**src/rtl/uart16550_axil_tx.sv**
```systemverilog
// UART16550 transmit serializer: pops bytes from the TX FIFO and shifts them out
// as start / 5-8 data / optional parity / 1, 1.5 or 2 stop bits, timed by a 16x baud enable.
module uart16550_axil_tx #(
  parameter int OVS = 16
) (
  input  logic       clk,
  input  logic       reset,
  input  logic       baudce,
  input  logic [7:0] fifo_odata,
  input  logic       fifo_empty,
  output logic       fifo_read,
  input  logic [1:0] wls,
  input  logic       stb,
  input  logic       pen,
  input  logic       eps,
  input  logic       sp,
  input  logic       bc,
  output logic       txd,
  output logic       thre,
  output logic       temt,
  output logic       busy
);

  localparam int TW = $clog2(OVS);
  localparam logic [TW-1:0] T_ONE  = TW'(1);
  localparam logic [TW-1:0] T_LAST = TW'(OVS - 1);
  localparam logic [TW-1:0] T_HALF = TW'(OVS / 2 - 1);

  typedef enum logic [2:0] {IDLE, START, DATA, PARITY, STOP} state_t;

  state_t        state, state_n;
  logic [TW-1:0] tcnt, tcnt_n;
  logic [2:0]    bcnt, bcnt_n;
  logic [7:0]    shift, shift_n;
  logic [1:0]    l_wls, l_wls_n;
  logic          l_stb, l_stb_n;
  logic          l_pen, l_pen_n;
  logic          par, par_n;
  logic          bit_end;
  logic          line_n;
  logic [7:0]    dmask;
  logic          par_calc;

  // Parity is resolved once, when the byte is popped, over the active bits only.
  always_comb begin
    dmask    = 8'hFF >> (2'd3 - wls);
    par_calc = sp ? ~eps : (eps ? ^(fifo_odata & dmask) : ~^(fifo_odata & dmask));
  end

  always_comb begin
    state_n = state;
    tcnt_n  = tcnt;
    bcnt_n  = bcnt;
    shift_n = shift;
    l_wls_n = l_wls;
    l_stb_n = l_stb;
    l_pen_n = l_pen;
    par_n   = par;
    bit_end = baudce && (tcnt == T_LAST);
    if (state != IDLE && baudce) tcnt_n = tcnt + T_ONE;
    case (state)
      IDLE: begin
        if (!fifo_empty) begin
          state_n = START;
          tcnt_n  = '0;
          bcnt_n  = '0;
          shift_n = fifo_odata;
          l_wls_n = wls;
          l_stb_n = stb;
          l_pen_n = pen;
          par_n   = par_calc;
        end
      end
      START: begin
        if (bit_end) begin
          state_n = DATA;
          bcnt_n  = '0;
        end
      end
      DATA: begin
        if (bit_end) begin
          shift_n = {1'b0, shift[7:1]};
          bcnt_n  = bcnt + 3'd1;
          if (bcnt == {1'b0, l_wls} + 3'd4) begin
            state_n = l_pen ? PARITY : STOP;
            bcnt_n  = '0;
          end
        end
      end
      PARITY: begin
        if (bit_end) begin
          state_n = STOP;
          bcnt_n  = '0;
        end
      end
      STOP: begin
        // bcnt counts completed stop periods; the 1.5-bit case ends halfway through the second.
        if (baudce) begin
          if (l_stb && l_wls == 2'd0 && bcnt == 3'd1 && tcnt == T_HALF) begin
            state_n = IDLE;
            tcnt_n  = '0;
            bcnt_n  = '0;
          end else if (bit_end) begin
            if (!l_stb || bcnt == 3'd1) begin
              state_n = IDLE;
              bcnt_n  = '0;
            end else begin
              bcnt_n = 3'd1;
            end
          end
        end
      end
      default: state_n = IDLE;
    endcase
  end

  always_comb begin
    case (state_n)
      START:   line_n = 1'b0;
      DATA:    line_n = shift_n[0];
      PARITY:  line_n = par_n;
      default: line_n = 1'b1;
    endcase
  end

  always_ff @(posedge clk) begin
    if (reset) begin
      state <= IDLE;
      tcnt  <= '0;
      bcnt  <= '0;
      shift <= '0;
      l_wls <= '0;
      l_stb <= 1'b0;
      l_pen <= 1'b0;
      par   <= 1'b0;
      txd   <= 1'b1;
    end else begin
      state <= state_n;
      tcnt  <= tcnt_n;
      bcnt  <= bcnt_n;
      shift <= shift_n;
      l_wls <= l_wls_n;
      l_stb <= l_stb_n;
      l_pen <= l_pen_n;
      par   <= par_n;
      txd   <= ~bc & line_n;
    end
  end

  // Handshake: fifo_read pops the head in any cycle it is high, and it is only raised while
  // fifo_empty is low; fifo_odata is taken in that same cycle and the FIFO advances afterwards.
  assign fifo_read = !reset && (state == IDLE) && !fifo_empty;
  assign thre      = fifo_empty;
  assign temt      = fifo_empty && (state == IDLE);
  assign busy      = (state != IDLE);

endmodule

```
**config.mk**
```make
export PLATFORM = asap7
export DESIGN_NAME = uart16550_axil_tx
export DESIGN_NICKNAME = d
export VERILOG_FILES = /design/src/rtl/uart16550_axil_tx.sv
export SDC_FILE = /design/constraint.sdc
export NUM_CORES = 1
export LEC_CHECK = 0
export BUFFER_PORTS_ARGS = -buffer_cell BUFx2_ASAP7_75t_R
export CAP_MARGIN = 15
export CELL_PAD_IN_SITES_DETAIL_PLACEMENT = 1
export CELL_PAD_IN_SITES_GLOBAL_PLACEMENT = 1
export CORE_AREA = 1 1 8.2 8.4
export CORNER = TC
export CTS_CLUSTER_SIZE = 14
export DETAILED_ROUTE_END_ITERATION = 7
export DIE_AREA = 0 0 9.2 9.4
export PLACE_DENSITY_LB_ADDON = 0.1
export SLEW_MARGIN = 0
export SYNTH_ARGS = -nofsm -noshare
export SYNTH_HDL_FRONTEND = slang
export SYNTH_SLANG_ARGS = --single-unit
export TNS_END_PERCENT = 10
```
**constraint.sdc**
```tcl
# times in ps, capacitances in fF
create_clock -name clk -period 370 [get_ports clk]
set_input_delay 74 -clock clk [delete_from_list [all_inputs] [get_ports clk]]
set_output_delay 74 -clock clk [all_outputs]
set_load 5 [all_outputs]
```
Yosys cells after proc, flatten, opt, wreduce, memory -nomap -nowiden
Cells that the tools add are included.

Register bits after elaboration: 24. Input port bits: 19. Output and inout bits: 5. Logic and storage cells: 92.

Shift-type cells: 1. Reductions and logical operators: 23. Bitwise operators: 5. Equal/unequal tests: 16. Add/subtract/negate cells: 4. Mux-type cells: 33.

Operator list (number): $mux W3 (17); $mux W4 (4); $mux W8 (2); $pmux W8 S2 (1); $pmux W3 S5 (1); $eq A3 B2 Y1 const B (4); $pmux W3 S4 (1); $eq A3 B1 Y1 const B (3); $and A8 B8 Y8 (1); $logic_and A1 B1 Y1 (8); $pmux W4 S2 (1); $reduce_xnor A8 Y1 (1); $reduce_xor A8 Y1 (1); $shr A8 B2 Y8 const A (1); $ne A2 B2 Y1 const B (3); $reduce_and A6 Y1 (1); $mux W1 (5); $add A4 B1 Y4 const B (1); $eq A4 B3 Y1 const B (1); $eq A4 B4 Y1 const B (1); $reduce_bool A4 Y1 (1); $add A2 B3 Y3 const B (1); $add A3 B1 Y3 const B (1); $eq A3 B3 Y1 (1); 16 further kinds (20).

Longest topological paths before layout
Gate-level depths: netlist of run 1.

Depth in word-level cells: 10. Mapped depth: 10. Gate-level depth less buffers: 8.

Worst setup path before layout of run 1
OpenSTA, ideal clock, no wires.

Kind: register to register. Start point: register tcnt[1]. End point: register txd. Slack: 65.4 ps. Arrival: 284.3 ps. Data required time: 349.7 ps. Stages on the path, launching flop included: 9. Setup time: 20.3 ps. Cells stage by stage: DFFHQNx1 > NOR2x1 > AND4x1 > BUFx3 > AND4x1 > AOI211x1 > OR3x1 > OR3x1 > NAND2x2.

Word-level cells in the longest chain between the ends: 9.

RTL lines: start: declaration (RTL line 32) `logic [TW-1:0] tcnt, tcnt_n;`; start signal: assignment (RTL line 139) `tcnt <= tcnt_n;`; $eq A4 B4 Y1 (RTL line 59) `bit_end = baudce && (tcnt == T_LAST);`; $logic_and A1 B1 Y1 (RTL line 59); $mux W3 (RTL line 103) `end else if (bit_end) begin`; $mux W3 (RTL line 99) `if (l_stb && l_wls == 2'd0 && bcnt == 3'd1 && tcnt == T_HALF) begin`; $mux W3 (RTL line 98) `if (baudce) begin`; $pmux W3 S5 (RTL line 61) `case (state)`; $eq A3 B2 Y1 or $eq A3 B1 Y1 (tied branches) (RTL line 118) `case (state_n)`; $pmux W1 S3 (*) (RTL line 118); $and A1 B1 Y1 (*) (RTL line 146) `txd <= ~bc & line_n;`; end signal: assignment (RTL line 146); end: declaration (RTL line 18) `output logic txd,`.

Every way passes the cells marked *; elsewhere a longest branch is shown, timed or not. The select of a mux whose other input is x is not followed. A chain may end at the register's enable or synchronous reset.

Worst setup path in the final report of run 1
Start point: register state[1]. End point: output fifo_read.

Word-level cells in the longest chain between the ends: 3.

RTL lines: start: declaration (RTL line 31) `state_t state, state_n;`; start signal: assignment (RTL line 138) `state <= state_n;`; $logic_not A3 Y1 (RTL line 152) `assign fifo_read = !reset && (state == IDLE) && !fifo_empty;`; $logic_and A1 B1 Y1 (2 in series) (RTL line 152); end: declaration (RTL line 11) `output logic fifo_read,`.

No other way between the ends.

==> results.toml, run 1 <==
[placed_design]
gp_congestion = 0.518
dp_hpwl_um = 366
place_ws_ps = 42.0
port_buffers = 23

[sta]
slew_headroom = 0.741
hold_viol_final = 0
setup_viol = 0
post-route-period-util = 0.965
clock.fmax_mhz = 2800
setup_ws_ps = 13.1
skew_ps = 4.49
fin_crit_ps = 357
worst_pin_slew_ps = 83.0
finalMaxSlewViolations = 0

[grt]
overflow = 0
grt_max_degree = 19
grt_pass1_vias = 1669
globalRouteTotalUtil = 0.0686
grt_pass1_wl_um = 757

[pwr]
finalPower_mw = 0.160
vdd_drop_max_uv = 1240
pwr_density_cell_nw_per_um2 = 6320
p_leak_nw = 20.7

[synth]
postSynthAreaPerCell_um2 = 0.124
ys_ff_latch = 24
synth.distinct_cells = 32
ys_seq_area_frac = 0.314
synth_cells = 180
synth_ff_type = "DFFHQNx1"
synth_top_area_frac = 0.314
synth_area_leaders = "DFFHQNx1 31%, OA21x2 6.4%, NOR2x1 6.3%, XNOR2x2 5.8%, NAND2x1 4.7%"
synth_most_common_cell = "DFFHQNx1"
synth_common_cells = "24 x DFFHQNx1, 22 x INVx1, 16 x NOR2x1"
synthesis.nets = 199
ys.warnings.count = 1
ys_async_sr_fraction = 0
synth_area_um2 = 22.3
synth_area_leader_cell = "DFFHQNx1"

[worst_hold_path]
hold_path.class = "in2reg"

[detailed_routing]
via_count = 1635
route.detailed.drc = 0
avgRoutedWirePerCell_um = 1.80
drt_iter0_drc = 57
drt-total-wl_um = 462
dr.pass1.iters = 2
viasPerCell = 6.39
postRouteAntennaNets = 0

[cts]
clkLatencyLatePin_ps = 50
clkTransAtPathRegs_ps = 41
cts_tree = "done"
cts_buffers = 3
holdBufCountCts = 0
htree_levels = 1
cts_max_path_buffers = 2
cts.sinks = 24
root_buffer = "BUFx2"

[cells_and_area]
multi_input_area_um2 = 13.3
drive_gt1_frac = 0.366
syn_to_final_growth_pct = 13.7
num_antenna_cells = 0
nNetsFinal = 223
regArea_um2 = 7.01
num-fill-cells = 384

[floorplan]
num_rows = 27
dieArea_um2 = 86.5
die_h_um = 9.40
core_um2 = 52.0
io_pins = 24
start_util = 0.429
dieWidth_um = 9.20

[worst_setup_path]
arrival_ps = 283
crit_type = "reg2out"
cp_max_fo = 13
cpPeakStageDelay_ps = 75
crit_required_ps = 296
worst_path_max_delay_cell = "DFFHQNx1"
crit_path_start_kind = "flop"
endpoint_kind = "primary output"
worstPathCellList = "AND3x4 > INVx5 > NOR2x1 > AND2x2 > BUFx2"

[flow_run]
drv_cap = 0

[status]
status = "completed"
## cell families after synthesis
group                     count (synthesis)  synth area share
xor gates and xnor gates                 10            0.0726
DFF                                      24             0.314
buffers and inverters                    33            0.0903
AOI/OAI and AO/OA                        46             0.234
and+or+nand+nor                          67             0.289
## power by group
group / leakage (nW) / total, mW / internal [mW] / switching, mW
combinational: 15.1 / 0.0436 / 0.0205 / 0.0231
clock: 0.205 / 0.0317 / 0.00853 / 0.0232
sequential: 5.41 / 0.0849 / 0.0815 / 0.00345
## state kept, by name (all words and copies together), names as in the netlist
name	flops
shift	8
tcnt	4
bcnt	3
state	3
l_wls	2
l_pen	1
l_stb	1
par	1
txd	1
## layout by cell type (no fill, tap or decap), types with 7 or more instances in the layout
cell type	n
NAND2x1	12
NOR2x1	16
XNOR2x2	8
OA21x2	14
INVx1	22
OR3x1	9
DFFHQNx1	23
OA211x2	7
BUFx2	26
AO32x1	7
## final timing paths
check,startpoint,end,slack (ps),cells after the start
worst max register to register,bcnt[1]$_SDFFE_PP0P_,txd$_SDFF_PP1_,45,7
worst max-delay path,state[1]$_SDFF_PP0_,fifo_read,13,5
worst min-delay path,reset,state[0]$_SDFF_PP0_,41,2
worst min register to register,shift[0]$_SDFF_PP0_,shift[0]$_SDFF_PP0_,74,2
## stage by stage
step	TNS [ps]	hold WS [ps]	utilization	std cells	cell area, µm²
after floorplan	0	71.0	-	180	22.3
after CTS	0	40.5	0.484	254	25.2
after global placement	0	74.5	0.480	251	24.9
final	0	40.8	0.488	256	25.3
after global routing	-0.204	39.7	0.488	256	25.3
after detailed placement	0	75.3	0.480	251	24.9
## cell type report
type | count | share of cell area
Sequential cell | 24 | 0.277
Multi-Input combinational cell | 123 | 0.524
Tap cell | 54 | 0.0621
Clock buffer | 3 | 0.00863
Timing Repair Buffer | 29 | 0.0869
Inverter | 23 | 0.0420
## repair_timing
| action | in CTS | in global routing |
|---|---|---|
| setup buffers | 0 | 2 |
| endpoints found under the setup margin | 0 | 1 |
| gates resized for setup | 0 | 1 |
## per-layer routing
| layer | routed length [µm] | track usage | share of wire | vias up |
|---|---|---|---|---|
| M1 | - | - | - | 664 |
| M2 | 179 | 0.139 | 0.39 | 901 |
| M3 | 237 | 0.145 | 0.51 | 50 |
| M4 | 20 | 0.0168 | 0.043 | 20 |
| M5 | 24 | 0.0319 | 0.052 | 0 |
| M6 | 0 | 0 | 0 | 0 |
| M7 | 0 | 0 | 0 | - |
## critical path: cells and delay by family (launching register included)
family                 cells  cell delay [ps]
flip-flops                 1               75
AND/OR/NAND/NOR            3              115
buffers and inverters      2               39
(Power assumes the default switching activity.)
==> inputs of run 2 (changes only) <==
--- a/config.mk
+++ b/config.mk
@@ -9,12 +9,13 @@
 export CAP_MARGIN = 15
 export CELL_PAD_IN_SITES_DETAIL_PLACEMENT = 1
 export CELL_PAD_IN_SITES_GLOBAL_PLACEMENT = 1
-export CORE_AREA = 1 1 8.2 8.4
+export CORE_AREA = 1 1 7.6 9.1
 export CORNER = TC
 export CTS_CLUSTER_SIZE = 14
 export DETAILED_ROUTE_END_ITERATION = 7
-export DIE_AREA = 0 0 9.2 9.4
+export DIE_AREA = 0 0 8.6 10.1
 export PLACE_DENSITY_LB_ADDON = 0.1
+export RECOVER_POWER = 25
 export SLEW_MARGIN = 0
 export SYNTH_ARGS = -nofsm -noshare
 export SYNTH_HDL_FRONTEND = slang
==> run 2 against run 1 <==
Clock skew down 0.70 ps. Global-route usage down 0.093 points. Clock-buffer cell count unchanged. Sequential share of layout area up 0.064 points. Largest cell class unchanged.
==> results.toml, run 2 (synthesized netlist as in run 1, its figures left out) <==
[status]
status = "completed"

[floorplan]
io_pins = 24
num_rows = 29
core_um2 = 51.2
die_h_um = 10.1
dieWidth_um = 8.60
start_util = 0.435
dieArea_um2 = 86.9

[detailed_routing]
dr.pass1.iters = 2
drt_iter0_drc = 22
avgRoutedWirePerCell_um = 1.74
via_count = 1610
route.detailed.drc = 0
drt-total-wl_um = 450
postRouteAntennaNets = 0
viasPerCell = 6.24

[cts]
htree_levels = 1
root_buffer = "BUFx2"
clkTransAtPathRegs_ps = 40
postCtsSetupBuffers = 0
cts.sinks = 24
clkLatencyLatePin_ps = 49
cts_max_path_buffers = 2
cts_buffers = 3
cts_tree = "done"

[cells_and_area]
drive_gt1_frac = 0.360
multi_input_area_um2 = 13.3
syn_to_final_growth_pct = 13.5
nNetsFinal = 221
largest_reg_flops = 8
top_regs = "shift x8, tcnt x4"
num-fill-cells = 371
final_cell_mix = "26 x BUFx2, 23 x DFFHQNx1, 22 x INVx1"
layout_commonest_cell = "BUFx2"
top_register = "shift"
regArea_um2 = 7.01
num_antenna_cells = 0

[worst_hold_path]
hold_path.class = "in2reg"

[sta]
slew_headroom = 0.758
fin_setup_tns_ps = 0
setup_ws_ps = 15.2
skew_ps = 3.78
rsz0062_at_grt = "no"
finalMaxSlewViolations = 0
setup_viol = 0
fin_crit_ps = 355
worst_pin_slew_ps = 77.6
post-route-period-util = 0.959
clock.fmax_mhz = 2820
hold_viol_final = 0

[grt]
grt_max_degree = 19
grt_pass1_wl_um = 763
overflow = 0
grt_pass1_vias = 1711
globalRouteTotalUtil = 0.0676

[pwr]
pwr_density_cell_nw_per_um2 = 6320
p_leak_nw = 20.3
vdd_drop_max_uv = 1910

[worst_setup_path]
crit_type = "reg2out"
endpoint_kind = "primary output"
r2r_slack_ps = 44
crit_required_ps = 296
arrival_ps = 281
crit_path_start_kind = "flop"
cp_max_fo = 13

[placed_design]
gp_congestion = 0.496
place_ws_ps = 42.8
dp_hpwl_um = 364
port_buffers = 23

[flow_run]
drv_cap = 0
## run 2: what timing repair did
| item | 4_1_cts | 5_1_grt |
|---|---|---|
| hold buffers | 0 | 0 |
| endpoints found under the setup margin | 0 | 1 |
| endpoints found under the hold margin | 0 | 0 |
| gates resized for setup | 0 | 1 |
## run 2: worst paths after layout
check,endpoint,start,cells after the start
worst max-delay path,fifo_read,state[2]$_SDFF_PP0_,5
worst min-delay path,state[0]$_SDFF_PP0_,reset,2
worst max register to register,txd$_SDFF_PP1_,bcnt[1]$_SDFFE_PP0P_,7
worst min register to register,par$_SDFF_PP0_,par$_SDFF_PP0_,2
## run 2: final cells by class
class,instances,area share
Sequential cell,24,0.277
Inverter,23,0.0421
Multi-Input combinational cell,123,0.525
Tap cell,58,0.0669
Timing Repair Buffer,27,0.0802
Clock buffer,3,0.00865
## run 2: power by group
part | switching [mW] | leakage [nW] | internal [mW]
registers | 0.00355 | 5.41 | 0.0815
clock network | 0.0228 | 0.205 | 0.00853
logic | 0.0229 | 14.7 | 0.0205
total | 0.0492 | 20.3 | 0.111
## run 2: through the flow
stage                util  hold slack [ps]  total power [mW]  std cells  instance area [µm²]
floorplan               -             71.0             0.123        180                 22.3
global placement    0.490             74.3             0.131        255                 25.0
CTS                 0.494             40.0             0.160        258                 25.3
detailed placement  0.490             74.5             0.132        255                 25.0
global route        0.494             39.8             0.164        258                 25.3
finish              0.494             41.3             0.160        258                 25.3
## run 2: critical path, cell delays in order (launching register included)
cell and delay (ps):
DFFHQNx2 84, AND3x4 39, INVx5 12, NOR2x1 33
AND2x2 34, BUFx2 27
## run 2: layer usage
layer / vias to the layer above / track usage / routed length [µm]
M1: 660 / - / -
M2: 873 / 0.133 / 174
M3: 54 / 0.149 / 238
M4: 23 / 0.0158 / 17
M5: 0 / 0.0298 / 19
M6: 0 / 0 / 0
M7: - / 0 / 0
==> inputs of run 3 (changes only) <==
--- a/config.mk
+++ b/config.mk
@@ -6,7 +6,7 @@
 export NUM_CORES = 1
 export LEC_CHECK = 0
 export BUFFER_PORTS_ARGS = -buffer_cell BUFx2_ASAP7_75t_R
-export CAP_MARGIN = 15
+export CAP_MARGIN = 25
 export CELL_PAD_IN_SITES_DETAIL_PLACEMENT = 1
 export CELL_PAD_IN_SITES_GLOBAL_PLACEMENT = 1
 export CORE_AREA = 1 1 7.6 9.1
==> constraint.sdc (replaced) <==
# times in ps, capacitances in fF
create_clock -name clk -period 370 [get_ports clk]
set_input_delay 55.5 -clock clk [delete_from_list [all_inputs] [get_ports clk]]
set_output_delay 55.5 -clock clk [all_outputs]
set_load 5 [all_outputs]
==> run 3 against run 2 <==
Hold slack worse by 17 ps. Sequential power about the same. Clock power down 1%. First-iteration DRC count up 23%. Wire length unchanged. Clock-buffer cell count unchanged. Core utilization down 0.17 points.
==> results.toml, run 3 (synthesized netlist as in run 1, its figures left out) <==
[worst_setup_path]
arrival_ps = 291
worstReg2RegStart = "bcnt[1]$_SDFFE_PP0P_"
r2r_slack_ps = 48
cp_max_fo = 13
timing.rr.end = "txd$_SDFF_PP1_"
crit_required_ps = 315
crit_path_start_kind = "flop"
worstRegToRegCells = 7
crit_type = "reg2out"
endpoint_kind = "primary output"
crit_start = "state[2]$_SDFF_PP0_"

[floorplan]
dieWidth_um = 8.60
io_pins = 24
core_um2 = 51.2
dieArea_um2 = 86.9
num_rows = 29
start_util = 0.435
die_h_um = 10.1

[worst_hold_path]
hold_path_end = "par$_SDFF_PP0_"
hold_depth = 2
hold_path.class = "in2reg"
hold_start = "reset"

[cts]
clkLatencyLatePin_ps = 49
cts.sinks = 24
cts_max_path_buffers = 2
root_buffer = "BUFx2"
htree_levels = 1
cts_buffers = 3
clkTransAtPathRegs_ps = 40
cts_tree = "done"

[cells_and_area]
final_cell_mix = "26 x BUFx2, 23 x DFFHQNx1, 22 x INVx1"
num_antenna_cells = 0
top_register = "shift"
nNetsFinal = 220
top_regs = "shift x8, tcnt x4"
num-fill-cells = 367
postLayoutCoreUtil = 0.492
drive_gt1_frac = 0.357
layout_commonest_cell = "BUFx2"
largest_reg_flops = 8
syn_to_final_growth_pct = 13.1
fin_cells = 257

[placed_design]
dp.cells = 254
port_buffers = 23
gp_congestion = 0.494
dp_hpwl_um = 366

[sta]
rsz0062_at_grt = "no"
post-route-period-util = 0.935
fin_setup_tns_ps = 0
hold_viol_final = 0
skew_ps = 4.42
finalMaxSlewViolations = 0
fin_crit_ps = 346
worst_pin_slew_ps = 83.6
setup_viol = 0
slew_headroom = 0.739
clock.fmax_mhz = 2890

[detailed_routing]
dr.pass1.iters = 3
drt-total-wl_um = 450
top_layer_used = "M5"
drt-m2-wl_um = 162
wl_m3_um = 245
drt_iter0_drc = 27
viasPerCell = 6.17
avgRoutedWirePerCell_um = 1.75
dr_wl_m4_um = 23
postRouteAntennaNets = 0
route.detailed.drc = 0
via_count = 1586

[grt]
grt_max_degree = 16
globalRouteTotalUtil = 0.0673
grt_pass1_vias = 1629
grt_pass1_wl_um = 738
overflow = 0

[pwr]
vdd_drop_max_uv = 1530
p_leak_nw = 20.1
pwr_density_cell_nw_per_um2 = 6320

[status]
status = "completed"

[flow_run]
drv_cap = 0
[run 3: cell types whose count changed in the layout (fill, tap and decap cells not counted), sizes merged]
cell | before | now
BUF | 30 | 29
[run 3: stage by stage]
| stage | hold slack, ps | area [µm²] | total power [mW] | setup slack (ps) |
|---|---|---|---|---|
| finish | 24.7 | 25.2 | 0.159 | 24.0 |
| global route | 23.7 | 25.2 | 0.165 | 10.1 |
| CTS | 24.7 | 25.2 | 0.161 | 7.98 |
| detailed placement | 74.9 | 25.0 | 0.132 | 46.7 |
| global placement | 74.9 | 25.0 | 0.131 | 49.6 |
| floorplan | 70.3 | 22.3 | 0.123 | 65.4 |
[run 3: cell type report]
class / instances / area, µm² / share of cell area
Clock buffer: 3 / 0.219 / 0.00868
Inverter: 23 / 1.06 / 0.0422
Sequential cell: 24 / 7.01 / 0.278
Multi-Input combinational cell: 123 / 13.3 / 0.527
Tap cell: 58 / 1.69 / 0.0671
Timing Repair Buffer: 26 / 1.94 / 0.0770
[run 3: layer usage]
metal | vias to the layer above | GRT usage
M5 | 0 | 0.0267
M2 | 853 | 0.128
M4 | 17 | 0.0172
M6 | 0 | 0
M1 | 658 | -
M3 | 58 | 0.152
M7 | - | 0
[run 3: critical path, cell delays in order, from the launching register on]
cell,delay (ps)
DFFHQNx2,88
AND3x4,41
INVx5,11
NOR2x1,35
AND2x2,35
BUFx2,27
[run 3: worst max path at each step]
stage	endpoint	cells after the start
floorplan	txd$_SDFF_PP1_	8
global placement	txd$_SDFF_PP1_	7
detailed placement	txd$_SDFF_PP1_	7
CTS	fifo_read	5
global route	fifo_read	5
finish	fifo_read	5
[run 3: repair_timing]
action,CTS,global route
endpoints found under the hold margin,0,0
setup endpoints to repair,0,1
hold buffers,0,0
setup buffers,0,0
resized for setup,0,1
[run 3: report_power, final]
group	internal, mW	leakage (nW)	switching [mW]
clock network	0.00853	0.205	0.0224
registers	0.0815	5.41	0.00362
logic	0.0205	14.4	0.0227
